$ cat src/rtl/output_forward.sv
// Output-neuron forward MAC: sums hidden_val*w over N_HIDDEN terms into a saturating 23-bit result.
// Latency N_HIDDEN+2 cycles from start to f_end_o; valid_i low stalls the walk with no timeout.
module output_forward #(
    parameter int N_HIDDEN = 4,
    parameter int IDX_W    = 2
) (
    input  logic             clk_i,
    input  logic             rst_i,
    input  logic             start_i,
    input  logic             clear_i,
    input  logic             valid_i,
    input  logic [9:0]       hidden_val_i,
    input  logic [7:0]       w_i,
    output logic [IDX_W-1:0] idx_o,
    output logic [22:0]      final_o,
    output logic             busy_o,
    output logic             f_end_o
);

    localparam logic [1:0]       S_IDLE   = 2'd0;
    localparam logic [1:0]       S_ACC    = 2'd1;
    localparam logic [1:0]       S_DONE   = 2'd2;
    localparam logic [IDX_W-1:0] IDX_LAST = IDX_W'(N_HIDDEN - 1);
    localparam logic [22:0]      SAT_MAX  = 23'h7FFFFF;

    logic [1:0]       state_q, state_d;
    logic [22:0]      acc_q, acc_d;
    logic [IDX_W-1:0] idx_q, idx_d;
    logic [22:0]      final_q, final_d;
    logic             f_end_q, f_end_d;

    logic [17:0] prod;
    logic [23:0] sum;
    logic [22:0] acc_sat;

    assign prod = {8'd0, hidden_val_i} * {10'd0, w_i};
    assign sum  = {1'b0, acc_q} + {6'd0, prod};
    // Once acc sits at SAT_MAX any further term overflows again, so saturation stays sticky.
    assign acc_sat = sum[23] ? SAT_MAX : sum[22:0];

    always_comb begin
        state_d = state_q;
        acc_d   = acc_q;
        idx_d   = idx_q;
        final_d = final_q;
        f_end_d = 1'b0;
        if (clear_i) begin
            state_d = S_IDLE;
            acc_d   = '0;
            idx_d   = '0;
            final_d = '0;
        end else begin
            case (state_q)
                S_IDLE: begin
                    if (start_i) begin
                        acc_d   = '0;
                        idx_d   = '0;
                        state_d = S_ACC;
                    end
                end
                S_ACC: begin
                    if (valid_i) begin
                        acc_d = acc_sat;
                        if (idx_q == IDX_LAST) begin
                            state_d = S_DONE;
                        end else begin
                            idx_d = idx_q + IDX_W'(1);
                        end
                    end
                end
                S_DONE: begin
                    final_d = acc_q;
                    f_end_d = 1'b1;
                    idx_d   = '0;
                    state_d = S_IDLE;
                end
                default: begin
                    state_d = S_IDLE;
                end
            endcase
        end
    end

    always_ff @(posedge clk_i or negedge rst_i) begin
        if (!rst_i) begin
            state_q <= S_IDLE;
            acc_q   <= '0;
            idx_q   <= '0;
            final_q <= '0;
            f_end_q <= 1'b0;
        end else begin
            state_q <= state_d;
            acc_q   <= acc_d;
            idx_q   <= idx_d;
            final_q <= final_d;
            f_end_q <= f_end_d;
        end
    end

    assign idx_o   = idx_q;
    assign final_o = final_q;
    assign busy_o  = (state_q == S_ACC) || (state_q == S_DONE);
    assign f_end_o = f_end_q;

endmodule

$ cat config.mk
export PLATFORM = ihp-sg13g2
export DESIGN_NAME = output_forward
export DESIGN_NICKNAME = d
export VERILOG_FILES = /design/src/rtl/output_forward.sv
export SDC_FILE = /design/constraint.sdc
export NUM_CORES = 1
export LEC_CHECK = 0
export ABC_AREA = 1
export ABC_CLOCK_PERIOD_IN_PS = 3100
export BUFFER_PORTS_ARGS = -buffer_cell sg13g2_buf_2
export CAP_MARGIN = 20
export CORE_AREA = 20 20 161 164
export DETAILED_ROUTE_END_ITERATION = 10
export DIE_AREA = 0 0 181 184
export GPL_ROUTABILITY_DRIVEN = 0
export PLACE_DENSITY_LB_ADDON = 0.08
export SLEW_MARGIN = 10
export SYNTH_ARGS = -nofsm -noshare
export SYNTH_HDL_FRONTEND = slang
export SYNTH_SLANG_ARGS = --single-unit
$ cat constraint.sdc
create_clock -name clk_i -period 3.1 [get_ports clk_i]
set_clock_uncertainty 0.2 [all_clocks]
set_input_delay 0.465 -clock clk_i [delete_from_list [all_inputs] [get_ports clk_i]]
set_output_delay 0.465 -clock clk_i [all_outputs]
set_load 0.02 [all_outputs]
$ cat ihp-sg13g2_excerpts/config.mk
# Some lines of ihp-sg13g2/config.mk
# A value set with ?= is a default, which the design's own settings replace.
export DONT_USE_CELLS += \
sg13g2_lgcp_1 \
sg13g2_sighold \
sg13g2_slgcp_1 \
sg13g2_dfrbp_2
export CORE_MARGIN ?= 17.5
export PLACE_DENSITY ?= 0.65
export MIN_ROUTING_LAYER    ?= Metal2
export MAX_ROUTING_LAYER    ?= Metal5
$ cat ihp-sg13g2_excerpts/tech.lef
# Some lines of ihp-sg13g2/lef/sg13g2_tech.lef
LAYER Metal1
  TYPE ROUTING ;
  DIRECTION HORIZONTAL ;
  PITCH 0.42 ;
  WIDTH 0.16 ;
END Metal1
LAYER Metal2
  TYPE ROUTING ;
  DIRECTION VERTICAL ;
  PITCH 0.48 ;
  WIDTH 0.20 ;
END Metal2
LAYER Metal3
  TYPE ROUTING ;
  DIRECTION HORIZONTAL ;
  PITCH 0.42 ;
  WIDTH 0.20 ;
END Metal3
LAYER Metal4
  TYPE ROUTING ;
  DIRECTION VERTICAL ;
  PITCH 0.48 ;
  WIDTH 0.20 ;
END Metal4
LAYER Metal5
  TYPE ROUTING ;
  DIRECTION HORIZONTAL ;
  PITCH 0.42 ;
  WIDTH 0.20 ;
END Metal5
# Some lines of ihp-sg13g2/lef/sg13g2_stdcell.lef
SITE CoreSite
  CLASS CORE ;
  SIZE 0.48 BY 3.78 ;
END CoreSite
$ cat ihp-sg13g2_excerpts/setRC.tcl
# Some lines of ihp-sg13g2/setRC.tcl
# kohm/um and pF/um, for estimates until the routed wires are extracted.
set_layer_rc -layer Metal2 -resistance 2.53519E-03 -capacitance 1.69121E-04
set_layer_rc -layer Metal3 -resistance 1.54329E-03 -capacitance 1.82832E-04
set_layer_rc -layer Metal4 -resistance 6.31424E-04 -capacitance 1.66454E-04
set_layer_rc -layer Metal5 -resistance 6.84051E-04 -capacitance 8.57431E-05
set_wire_rc -signal -resistance 2.07259E-03 -capacitance 1.73072E-04
set_wire_rc -clock -resistance 2.48603E-03 -capacitance 1.44812E-04
$ cat ihp-sg13g2_excerpts/cells.lib
/* Excerpt of the cell library that the flow read, with its values unchanged. It holds, for a
   selection of cell families, the type with the most total area after synthesis of run 1. Some
   cells of the worst setup path after synthesis of run 1 are included. Delay tables are given for
   some arcs of that path. Of an arc's conditions, only those that set its delay on the path are
   kept. The other tables are samples, cut to their first index points. Other cells, attributes and
   tables are omitted. */
/* ihp-sg13g2/lib/sg13g2_stdcell_typ_1p20V_25C.lib */
library (sg13g2_stdcell_typ_1p20V_25C) {
  delay_model : table_lookup;
  capacitive_load_unit (1,pf);
  leakage_power_unit : "1pW";
  time_unit : "1ns";
  voltage_unit : "1V";
  nom_temperature : 25;
  nom_voltage : 1.2;
  operating_conditions (sg13g2_stdcell_typ_1p20V_25C) {
    process : 1;
    temperature : 25;
    voltage : 1.2;
  }
  power_lut_template (POWER_7x7ds1) {
    variable_1 : input_transition_time;
    variable_2 : total_output_net_capacitance;
  }
  lu_table_template (TIMING_DELAY_7x7ds1) {
    variable_1 : input_net_transition;
    variable_2 : total_output_net_capacitance;
  }
  power_lut_template (passive_POWER_7x1ds1) {
    variable_1 : input_transition_time;
  }
  cell (sg13g2_dfrbpq_1) {
    area : 48.9888;
    cell_leakage_power : 510.516;
    pin (Q) {
      direction : "output";
      function : "IQ";
    }
    pin (CLK) {
      direction : "input";
      capacitance : 0.00276968;
      internal_power () {
        rise_power (passive_POWER_7x1ds1) {
          index_1 ("0.0186, 0.0966, 0.174");
          values ( \
            "0.0110468, 0.0106605, 0.0106869" \
          );
        }
      }
    }
    pin (D) {
      direction : "input";
      capacitance : 0.00141962;
    }
    pin (RESET_B) {
      direction : "input";
      capacitance : 0.00508666;
    }
    ff (IQ,IQN) {
      clear : "RESET_B'";
      clocked_on : "CLK";
      next_state : "D";
    }
  }
  cell (sg13g2_inv_1) {
    area : 5.4432;
    cell_leakage_power : 63.0032;
    pin (Y) {
      direction : "output";
      function : "!(A)";
    }
    pin (A) {
      direction : "input";
      capacitance : 0.00286745;
    }
  }
  cell (sg13g2_nand2_1) {
    area : 7.2576;
    cell_leakage_power : 81.2456;
    pin (Y) {
      direction : "output";
      function : "!(A*B)";
      timing () {
        related_pin : "B";
        timing_sense : negative_unate;
        timing_type : combinational;
        cell_rise (TIMING_DELAY_7x7ds1) {
          index_1 ("0.0186, 0.0966, 0.174, 0.3294, 0.6408, 1.263, 2.5074");
          index_2 ("0.001, 0.0234, 0.039, 0.0648, 0.108, 0.18, 0.3");
          values ( \
            "0.0264791, 0.090237, 0.133536, 0.204924, 0.324401, 0.523744, 0.855106", \
            "0.0522366, 0.133473, 0.178013, 0.249646, 0.36911, 0.568743, 0.899858", \
            "0.0659379, 0.1681, 0.217453, 0.29175, 0.411651, 0.610547, 0.942475", \
            "0.0840519, 0.222351, 0.284003, 0.369849, 0.497313, 0.699015, 1.03054", \
            "0.106256, 0.301444, 0.384298, 0.495999, 0.649235, 0.869541, 1.20945", \
            "0.131124, 0.403961, 0.522651, 0.673976, 0.877915, 1.15026, 1.53505", \
            "0.154918, 0.530652, 0.699457, 0.919187, 1.20134, 1.57142, 2.06205" \
          );
        }
      }
      internal_power () {
        related_pin : "B";
        rise_power (POWER_7x7ds1) {
          index_1 ("0.0186, 0.0966");
          index_2 ("0.001, 0.0234");
          values ( \
            "0.00191815, 0.00206323", \
            "0.00176814, 0.00192937" \
          );
        }
      }
    }
    pin (A) {
      direction : "input";
      capacitance : 0.00288593;
    }
    pin (B) {
      direction : "input";
      capacitance : 0.00297812;
    }
  }
  cell (sg13g2_o21ai_1) {
    area : 9.072;
    cell_leakage_power : 126.64;
    pin (Y) {
      direction : "output";
      function : "!((A1+A2)*B1)";
    }
    pin (A1) {
      direction : "input";
      capacitance : 0.00337155;
    }
    pin (A2) {
      direction : "input";
      capacitance : 0.0033406;
    }
    pin (B1) {
      direction : "input";
      capacitance : 0.00320963;
    }
  }
  cell (sg13g2_xnor2_1) {
    area : 14.5152;
    cell_leakage_power : 194.767;
    pin (Y) {
      direction : "output";
      function : "!(A^B)";
    }
    pin (A) {
      direction : "input";
      capacitance : 0.00562179;
    }
    pin (B) {
      direction : "input";
      capacitance : 0.00508831;
    }
  }
  cell (sg13g2_xor2_1) {
    area : 14.5152;
    pin (X) {
      direction : "output";
      function : "(A^B)";
      timing () {
        related_pin : "A";
        timing_sense : positive_unate;
        timing_type : combinational;
        when : "!B";
        cell_rise (TIMING_DELAY_7x7ds1) {
          index_1 ("0.0186, 0.0966, 0.174, 0.3294, 0.6408, 1.263, 2.5074");
          index_2 ("0.001, 0.0234, 0.039, 0.0648, 0.108, 0.18, 0.3");
          values ( \
            "0.0718354, 0.20564, 0.296091, 0.445045, 0.694123, 1.10901, 1.8009", \
            "0.108702, 0.241829, 0.332504, 0.481608, 0.731002, 1.14627, 1.83807", \
            "0.133612, 0.266107, 0.356604, 0.505868, 0.755481, 1.17018, 1.86198", \
            "0.170334, 0.302101, 0.392365, 0.541445, 0.790967, 1.2063, 1.8977", \
            "0.222817, 0.356297, 0.446345, 0.594935, 0.844276, 1.25952, 1.95092", \
            "0.293503, 0.432867, 0.521934, 0.669898, 0.91868, 1.33356, 2.0253", \
            "0.387629, 0.541088, 0.629822, 0.776436, 1.02483, 1.43892, 2.13028" \
          );
        }
      }
    }
    pin (A) {
      direction : "input";
      capacitance : 0.00574527;
    }
    pin (B) {
      direction : "input";
      capacitance : 0.00513561;
    }
  }
}
======== Use of the excerpt's cells after synthesis of run 1 ========
cells by type
  cell type                      number  area of all instances (um^2)
  dfrbpq_1                       51      2,498.4
  nand2_1                        189     1,371.7
  xnor2_1                        84      1,219.3
  inv_1                          129     702.2
  xor2_1                         41      595.1
  o21ai_1                        62      562.5
  types not in the excerpt (21)  370     3,828.0
  total                          926     10,777.2

======== Slew, load and delay along the worst setup path after synthesis of run 1 ========
No wires, ideal clock.
start of the path
  path kind ............................... input-to-reg
  arrival at the input port ............... 0.4650 ns
arcs
  cell type      timing arc  edge in and out  slew at the input (ns)  fanout  output load (pF)  arc delay (ns)  arrival at the output (ns)
  buf_8          A->X        fall->fall       0.0000                  8       0.0281            0.0637          0.5287
  nand2_1        B->Y        fall->rise       0.0255                  1       0.0052            0.0410          0.5697
  xor2_1         B->X        rise->rise       0.0357                  2       0.0082            0.1232          0.6929
  xor2_1         B->X        rise->rise       0.0965                  2       0.0081            0.1476          0.8405
  xnor2_1        B->Y        rise->rise       0.0969                  2       0.0082            0.1224          0.9629
  xor2_1         B->X        rise->rise       0.1070                  2       0.0089            0.1552          1.1180
  xor2_1         A->X        rise->rise       0.1052                  2       0.0081            0.1537          1.2717
  nor2b_1        A->Y        rise->fall       0.0995                  1       0.0028            0.0498          1.3215
  a21oi_1        B1->Y       fall->rise       0.0321                  2       0.0082            0.0924          1.4139
  xor2_1         B->X        rise->rise       0.0984                  2       0.0082            0.1487          1.5626
  xor2_1         B->X        rise->rise       0.1010                  2       0.0081            0.1489          1.7115
  xor2_1         A->X        rise->rise       0.1082                  4       0.0147            0.1936          1.9050
  (+2 left out)  n/a         n/a              n/a                     n/a     n/a               n/a             n/a
  nand3_1        C->Y        rise->fall       0.0482                  1       0.0055            0.0945          2.1086
  nand2_2        A->Y        fall->rise       0.0733                  2       0.0109            0.0514          2.1600
  nand2_2        A->Y        rise->fall       0.0455                  1       0.0055            0.0456          2.2056
  nand2_2        A->Y        fall->rise       0.0351                  4       0.0167            0.0488          2.2543
  nand2b_2       B->Y        rise->fall       0.0543                  1       0.0055            0.0480          2.3023
  nand2_2        A->Y        fall->rise       0.0360                  4       0.0140            0.0449          2.3473
  nand3b_1       B->Y        rise->fall       0.0491                  1       0.0036            0.0818          2.4291
  buf_4          A->X        fall->fall       0.0599                  3       0.0364            0.1070          2.5360
  buf_16         A->X        fall->fall       0.0432                  10      0.0549            0.0844          2.6205
  nand2_2        A->Y        fall->rise       0.0270                  1       0.0057            0.0295          2.6500
  nand2_2        A->Y        rise->fall       0.0337                  1       0.0031            0.0366          2.6866
  o21ai_1        B1->Y       fall->rise       0.0276                  1       0.0014            0.0304          2.7170
at the end point
  data arrival time ....................... 2.7170 ns
  required time ........................... 2.7701 ns
  setup slack ............................. 0.0531 ns

==> results of run 1 <==
[sequential cells by signal (all words and copies together), names as in the netlist]
name     count
acc_q       23
final_o     23
state_q      2
f_end_o      1
idx_o        2
[per-layer routing]
| metal | wire [µm] | vias to the layer above |
|---|---|---|
| Metal5 | 0 | - |
| Metal4 | 302 | 0 |
| Metal3 | 8810 | 64 |
| Metal2 | 10900 | 2517 |
| Metal1 | - | 3556 |
[cell type report]
type	count	area (µm²)
inverters	139	775
flip-flops and latches	51	2500
multi-input cells	705	6940
fillers	1107	6190
clock buffers	9	212
repair buffers	347	3030
clock inverters	5	27.2
[how the worst max path moves through the flow]
stage          cells past startpoint   endpoint
5_1_grt                           31  acc_q[11]
3_5_place_dp                      31   acc_q[6]
2_1_floorplan                     26   acc_q[4]
4_1_cts                           29  acc_q[11]
3_3_place_gp                      31   acc_q[5]
6_report                          31   acc_q[9]
[power by group]
part / switching [mW] / internal [mW]
registers: 0.0516 / 1.03
logic: 1.35 / 1.26
clock network: 0.148 / 0.218
[kinds of logic (layout without fill, tap and decap cells)]
kind of cell / Yosys count / after routing / share of synthesized area, %
flip-flops: 51 / 51 / 23.2
XOR/XNOR: 125 / 125 / 16.8
buffers and inverters: 170 / 500 / 13.1
AND/OR/NAND/NOR: 449 / 449 / 35.3
AO/OA/AOI/OAI: 131 / 131 / 11.6
[stage by stage]
step | hold WS (ns) | instance area [µm²] | std cells | setup slack (ns)
after CTS | 0.0921 | 13100 | 1238 | 0.000871
after detailed placement | 0.0819 | 12400 | 1180 | -0.243
final | 0.0890 | 13500 | 1256 | -0.104
after global routing | 0.104 | 13500 | 1256 | -0.312
after global placement | 0.0740 | 12400 | 1180 | -0.134
after floorplan | 0.0679 | 10800 | 926 | 0.0531
[worst register-to-register path: cells and delay by family (launching register included)]
family / cells / stage delay [ns]
AND/OR/NAND/NOR: 8 / 0.67
AO/OA/AOI/OAI: 2 / 0.16
flip-flops: 1 / 0.22
XOR/XNOR: 4 / 0.58
buffers and inverters: 14 / 0.92
[timing repair]
| action | 4_1_cts | 5_1_grt |
|---|---|---|
| setup buffers | 44 | 19 |
| setup endpoints to repair | 20 | 23 |
| hold endpoints to repair | 0 | 0 |
| pin swaps | 26 | 46 |
| gates resized for setup | 19 | 33 |
| gates cloned | 0 | 0 |
[layout by cell type, fill, tap and decap left out, drive strengths merged]
cell | Yosys | routed
buf | 31 | 356
nand2 | 278 | 278
inv | 139 | 144
xnor2 | 84 | 84
nor2 | 67 | 67
o21ai | 62 | 62
nand3 | 57 | 57
dfrbpq | 51 | 51
a21oi | 51 | 51
xor2 | 41 | 41
nand2b | 17 | 17
nor2b | 16 | 16
a22oi | 10 | 10
a21o | 8 | 8
nor3 | 5 | 5
and2 | 5 | 5
nand3b | 3 | 3
nand4 | 1 | 1
==> run_results.csv, run 1 <==
group,metric,value,unit
sta,tns,-0.816,ns
floorplanning,rows,37,
grt,grt_overflow_total,0,
sta,fin_crit,3.20,ns
critical_path,crit_buf_inv,15,
sta,rsz0062_at_grt,"true",
synthesis,synth_most_common_cell,"nand2_1",
floorplanning,taps,0,
cts,worstSkewPairLatency,0.17,ns
route,vias,6137,
synthesis,netlist.area_leader.share,23.2,%
synthesis,synth_area,10800,µm²
synthesis,seq_area_frac_synth,23.2,%
route,wl,20000,µm
critical_path,start_kind,"input pin",
layout,fin_util,68.5,%
route,first_pass_iters,4,
synthesis,synthTopCellsByArea,"dfrbpq_1, nand2_1, xnor2_1",
grt,grt_pass1_vias,6005,
pwr,power,4.06,mW
sta,slew_headroom,88.1,%
floorplanning,die_w,181,µm
job,cap_violations,0,
min_path,min_from,"acc_q[2]",
grt,grt_max_degree,9,
route,drc,0,
status,run_status,"complete, but fails checks",
synthesis,netlist_instances,926,
pwr,ir_drop,0.00985,V
synthesis,ys_warn_count,1,
pwr,cellLeakagePower,451,nW
floorplanning,dieHeight,184,µm
route,drt_iter0_drc,275,
cts,clock_tree.root_cell,"buf_8",
min_path,hold_depth,2,
critical_path,path_delay_family,"buffers and inverters",
floorplanning,dieArea,33300,µm²
critical_path,end_kind,"flip-flop",
floorplanning,num_io_pins,50,
cts,cts.path.max_buffers,2,
synthesis,synth_flop_cell,"dfrbpq_1",
critical_path,path_max_fanout,7,
floorplanning,coreArea,19700,µm²
sta,finalSetupViolCount,22,
cts,cts_tree,"done",
placed_design,dp_hpwl,16500,µm
sta,fin_crit_sh,103,%
layout,antennaDiodeCount,0,
critical_path,ff2ff_path_depth,28,
critical_path,worstPathArrival,3.06,ns
synthesis,yosysTopAreaCell,"dfrbpq_1",
placed_design,io_buffers,49,
synthesis,syn_nets,949,
cts,h-tree-depth,3,
critical_path,critPathLaunch,"w_i[1]",
status,violations,"negative setup slack",
grt,grt_antenna_before_repair,0,
synthesis,syn_avg_cell_area,11.6,µm²
critical_path,reg2reg_to,"acc_q[9]",
min_path,min_to,"final_o[2]",
pwr,powerDensity,301,nW/µm²
synthesis,ys_ff_latch,51,
grt,grt.metal3_usage,13.2,%
sta,hold_viol_final,0,
critical_path,crit_top_cell,"buf_1",
critical_path,crit_type,"in2reg",
critical_path,crit_required,2.95,ns
cts,cts_buffers,9,
route,wl_per_cell,16.0,µm
grt,grt_pass1_wl,32600,µm
grt,track_usage,8.01,%
cts,cts_sinks,51,
synthesis,synth_commonest_cells,"nand2_1, inv_1, nand2_2",
route,via_per_inst,4.89,
synthesis,synth_cell_types,27,
critical_path,crit_path_top_delay_cell,"xor2_1",
critical_path,r2r_setup_slack,0.21,ns
critical_path,slowest_delay,0.20,ns
floorplanning,start_util,54.8,%
sta,slew_violations,0,
grt,grt_busiest_layer,"Metal2",
critical_path,reg2reg_from,"acc_q[7]",
layout,nets,1276,
layout,area_delta_synth_final,25.1,%
grt,grtUsagemetal2,19.6,%
sta,max_freq,312,MHz
sta,drv_fanout,0,
min_path,hold_class,"reg2reg",
cts,hold_buffers,0,
sta,fin_ws,-0.104,ns
grt,grt_util_metal4,0,%
layout,drive_above_1_share,15.8,%
route,ant_nets,0,
cts,cts.clk_slew.worst_paths,0.03,ns
sta,worst_slew_pin_slew,0.299,ns
Power figures use the tool's default switching activity.
==> inputs of run 2 (changes only) <==
Settings changed: ABC_AREA 1 to unset, CORE_AREA 20 20 161 164 to 20 20 167 170, DIE_AREA 0 0 181 184 to 0 0 187 190.
==> run_results.csv, run 2 <==
group,metric,value,unit
floorplanning,taps,0,
min_path,min_from,"final_o[13]",
sta,fin_crit_sh,110,%
cts,clock_tree.root_cell,"buf_8",
cts,cts.path.max_buffers,2,
status,violations,"negative setup slack",
layout,nets,1431,
sta,fin_ws,-0.303,ns
route,via_per_inst,5.98,
sta,fin_crit,3.40,ns
min_path,hold_class,"reg2reg",
grt,grt_overflow_total,0,
floorplanning,dieArea,35500,µm²
route,wl,30600,µm
sta,finalSetupViolCount,23,
cts,cts.clk_slew.worst_paths,0.03,ns
cts,cts_buffers,9,
cts,hold_buffers,0,
pwr,p_sw,1.50,mW
pwr,seqPwrFrac,26.7,%
layout,drive_above_1_share,11.0,%
synthesis,synthMuxAreaShare,0.620,%
placed_design,io_buffers,49,
layout,postLayoutCellArea,15500,µm²
pwr,power.internal,2.28,mW
pwr,clkPwrFrac,10.0,%
sta,slew_headroom,73.4,%
grt,grt_pass1_vias,7822,
pwr,power,3.78,mW
pwr,powerDensity,244,nW/µm²
synthesis,ys_ff_latch,51,
synthesis,synthSimpleGateAreaFrac,26.2,%
sta,drv_fanout,0,
floorplanning,dieHeight,190,µm
status,run_status,"complete, but fails checks",
synthesis,netlist.area_leader.share,21.4,%
pwr,sw_frac_of_total,39.7,%
synthesis,synth_flop_cell,"dfrbpq_1",
critical_path,path_max_fanout,8,
critical_path,crit_path_top_delay_cell,"xnor2_1",
critical_path,crit_type,"in2reg",
critical_path,end_kind,"flip-flop",
cts,h-tree-depth,3,
synthesis,yosysTopAreaCell,"dfrbpq_1",
floorplanning,die_w,187,µm
critical_path,reg2reg_from,"acc_q[1]",
placed_design,dp_hpwl,22800,µm
critical_path,crit_top_cell,"buf_1",
layout,area_delta_synth_final,32.7,%
sta,hold_viol_final,0,
sta,slew_violations,0,
grt,grt_max_degree,9,
cts,cts_tree,"done",
floorplanning,start_util,55.6,%
synthesis,synth_cell_types,34,
layout,antennaDiodeCount,0,
pwr,cellLeakagePower,440,nW
min_path,min_to,"final_o[13]",
synthesis,netlist_instances,980,
placed_design,dpl_cell_area,13900,µm²
min_path,hold_depth,2,
grt,track_usage,11.1,%
sta,rsz0062_at_grt,"true",
route,drc,0,
critical_path,start_kind,"input pin",
critical_path,r2r_setup_slack,-0.16,ns
critical_path,worstPathArrival,3.25,ns
critical_path,reg2reg_to,"acc_q[7]",
critical_path,ff2ff_path_depth,27,
synthesis,synth_compound_area_share,22.9,%
synthesis,synth_xor_area_share,18.6,%
route,ant_nets,0,
route,vias,8436,
synthesis,synthTopCellsByArea,"dfrbpq_1, xnor2_1, o21ai_1",
critical_path,slowest_delay,0.21,ns
job,cap_violations,0,
pwr,combPwrFrac,63.2,%
layout,final_common_cell,"buf_1",
floorplanning,num_io_pins,50,
floorplanning,rows,38,
layout,final_cell_mix,"buf_1, o21ai_1, xnor2_1",
grt,grt_antenna_before_repair,0,
synthesis,ys_warn_count,1,
pwr,ir_drop,0.0174,V
synthesis,synth_commonest_cells,"o21ai_1, nand2_1, xnor2_1",
synthesis,synth_area,11700,µm²
floorplanning,coreArea,21000,µm²
synthesis,syn_nets,1003,
synthesis,seq_area_frac_synth,21.4,%
synthesis,syn_avg_cell_area,11.9,µm²
route,drt_iter0_drc,655,
route,first_pass_iters,5,
cts,cts_sinks,51,
grt,grt_pass1_wl,47800,µm
route,wl_per_cell,21.7,µm
synthesis,synth_comb_area_leader,"simple AND/OR/NAND/NOR gates",
sta,worst_slew_pin_slew,0.666,ns
cts,worstSkewPairLatency,0.17,ns
critical_path,crit_required,2.95,ns
synthesis,synth_most_common_cell,"o21ai_1",
sta,max_freq,294,MHz
==> run 2: timing repair <==
action                                  4_1_cts  5_1_grt
setup buffers                               107       33
gates resized for setup                      65       27
endpoints found under the setup margin       23       23
pin swaps                                    57       34
==> run 2: kinds of logic after synthesis <==
family / count (synthesis)
compound gates: 271
xor+xnor: 150
buf+inv: 145
flops: 51
mux: 4
simple gates: 359
==> run 2: power by group through the flow <==
| stage | clock [mW] | combinational, mW | sequential [mW] |
|---|---|---|---|
| final | 0.379 | 2.39 | 1.01 |
| after global routing | 0.407 | 2.62 | 1.02 |
| after CTS | 0.385 | 2.28 | 1.01 |
| after detailed placement | 0 | 2.06 | 1.02 |
| after global placement | 0 | 1.99 | 1.02 |
| after floorplan | 0 | 1.44 | 0.989 |
==> run 2: final cells by class <==
cell class	instances	area, µm²
Inverter	65	354
Timing Repair Buffer	497	4310
Sequential cell	51	2500
Clock buffer	9	212
Clock inverter	5	27.2
Fill cell	1033	5500
Multi-Input combinational cell	784	8130
==> run 2: critical path: cells and delay by family <==
| family | cells | cell delay [ns] |
|---|---|---|
| compound gates | 9 | 1.05 |
| simple gates | 1 | 0.03 |
| buf+inv | 18 | 1.36 |
| xor+xnor | 2 | 0.31 |
==> run 2: worst max path at each step <==
stage | from | end | slack [ns] | cells past startpoint
floorplan | w_i[5] | acc_q[10] | -0.18 | 21
global placement | hidden_val_i[2] | acc_q[22] | -0.23 | 20
detailed placement | w_i[2] | acc_q[22] | -0.37 | 21
CTS | hidden_val_i[1] | acc_q[5] | -0.04 | 20
global route | hidden_val_i[1] | acc_q[7] | -0.50 | 30
finish | hidden_val_i[1] | acc_q[7] | -0.30 | 30
==> run 2: through the flow <==
stage          utilization (%)  setup slack [ns]  hold WS [ns]  cells  TNS [ns]
2_1_floorplan                -            -0.176        0.0769    980     -2.93
3_3_place_gp              66.0            -0.230        0.0896   1282     -4.36
3_5_place_dp              66.0            -0.371        0.0927   1282     -7.23
4_1_cts                   72.8           -0.0361         0.102   1401    -0.402
5_1_grt                   73.8            -0.503         0.124   1411     -8.92
6_report                  73.8            -0.303         0.100   1411     -5.37
==> run 2: per-layer routing <==
metal   up-vias  global-route usage [%]  wire length (µm)
Metal4        4                    1.39              3340
Metal5        -                       0                 7
Metal1     4198                       -                 -
Metal3      479                    14.7             11100
Metal2     3755                    30.1             16100
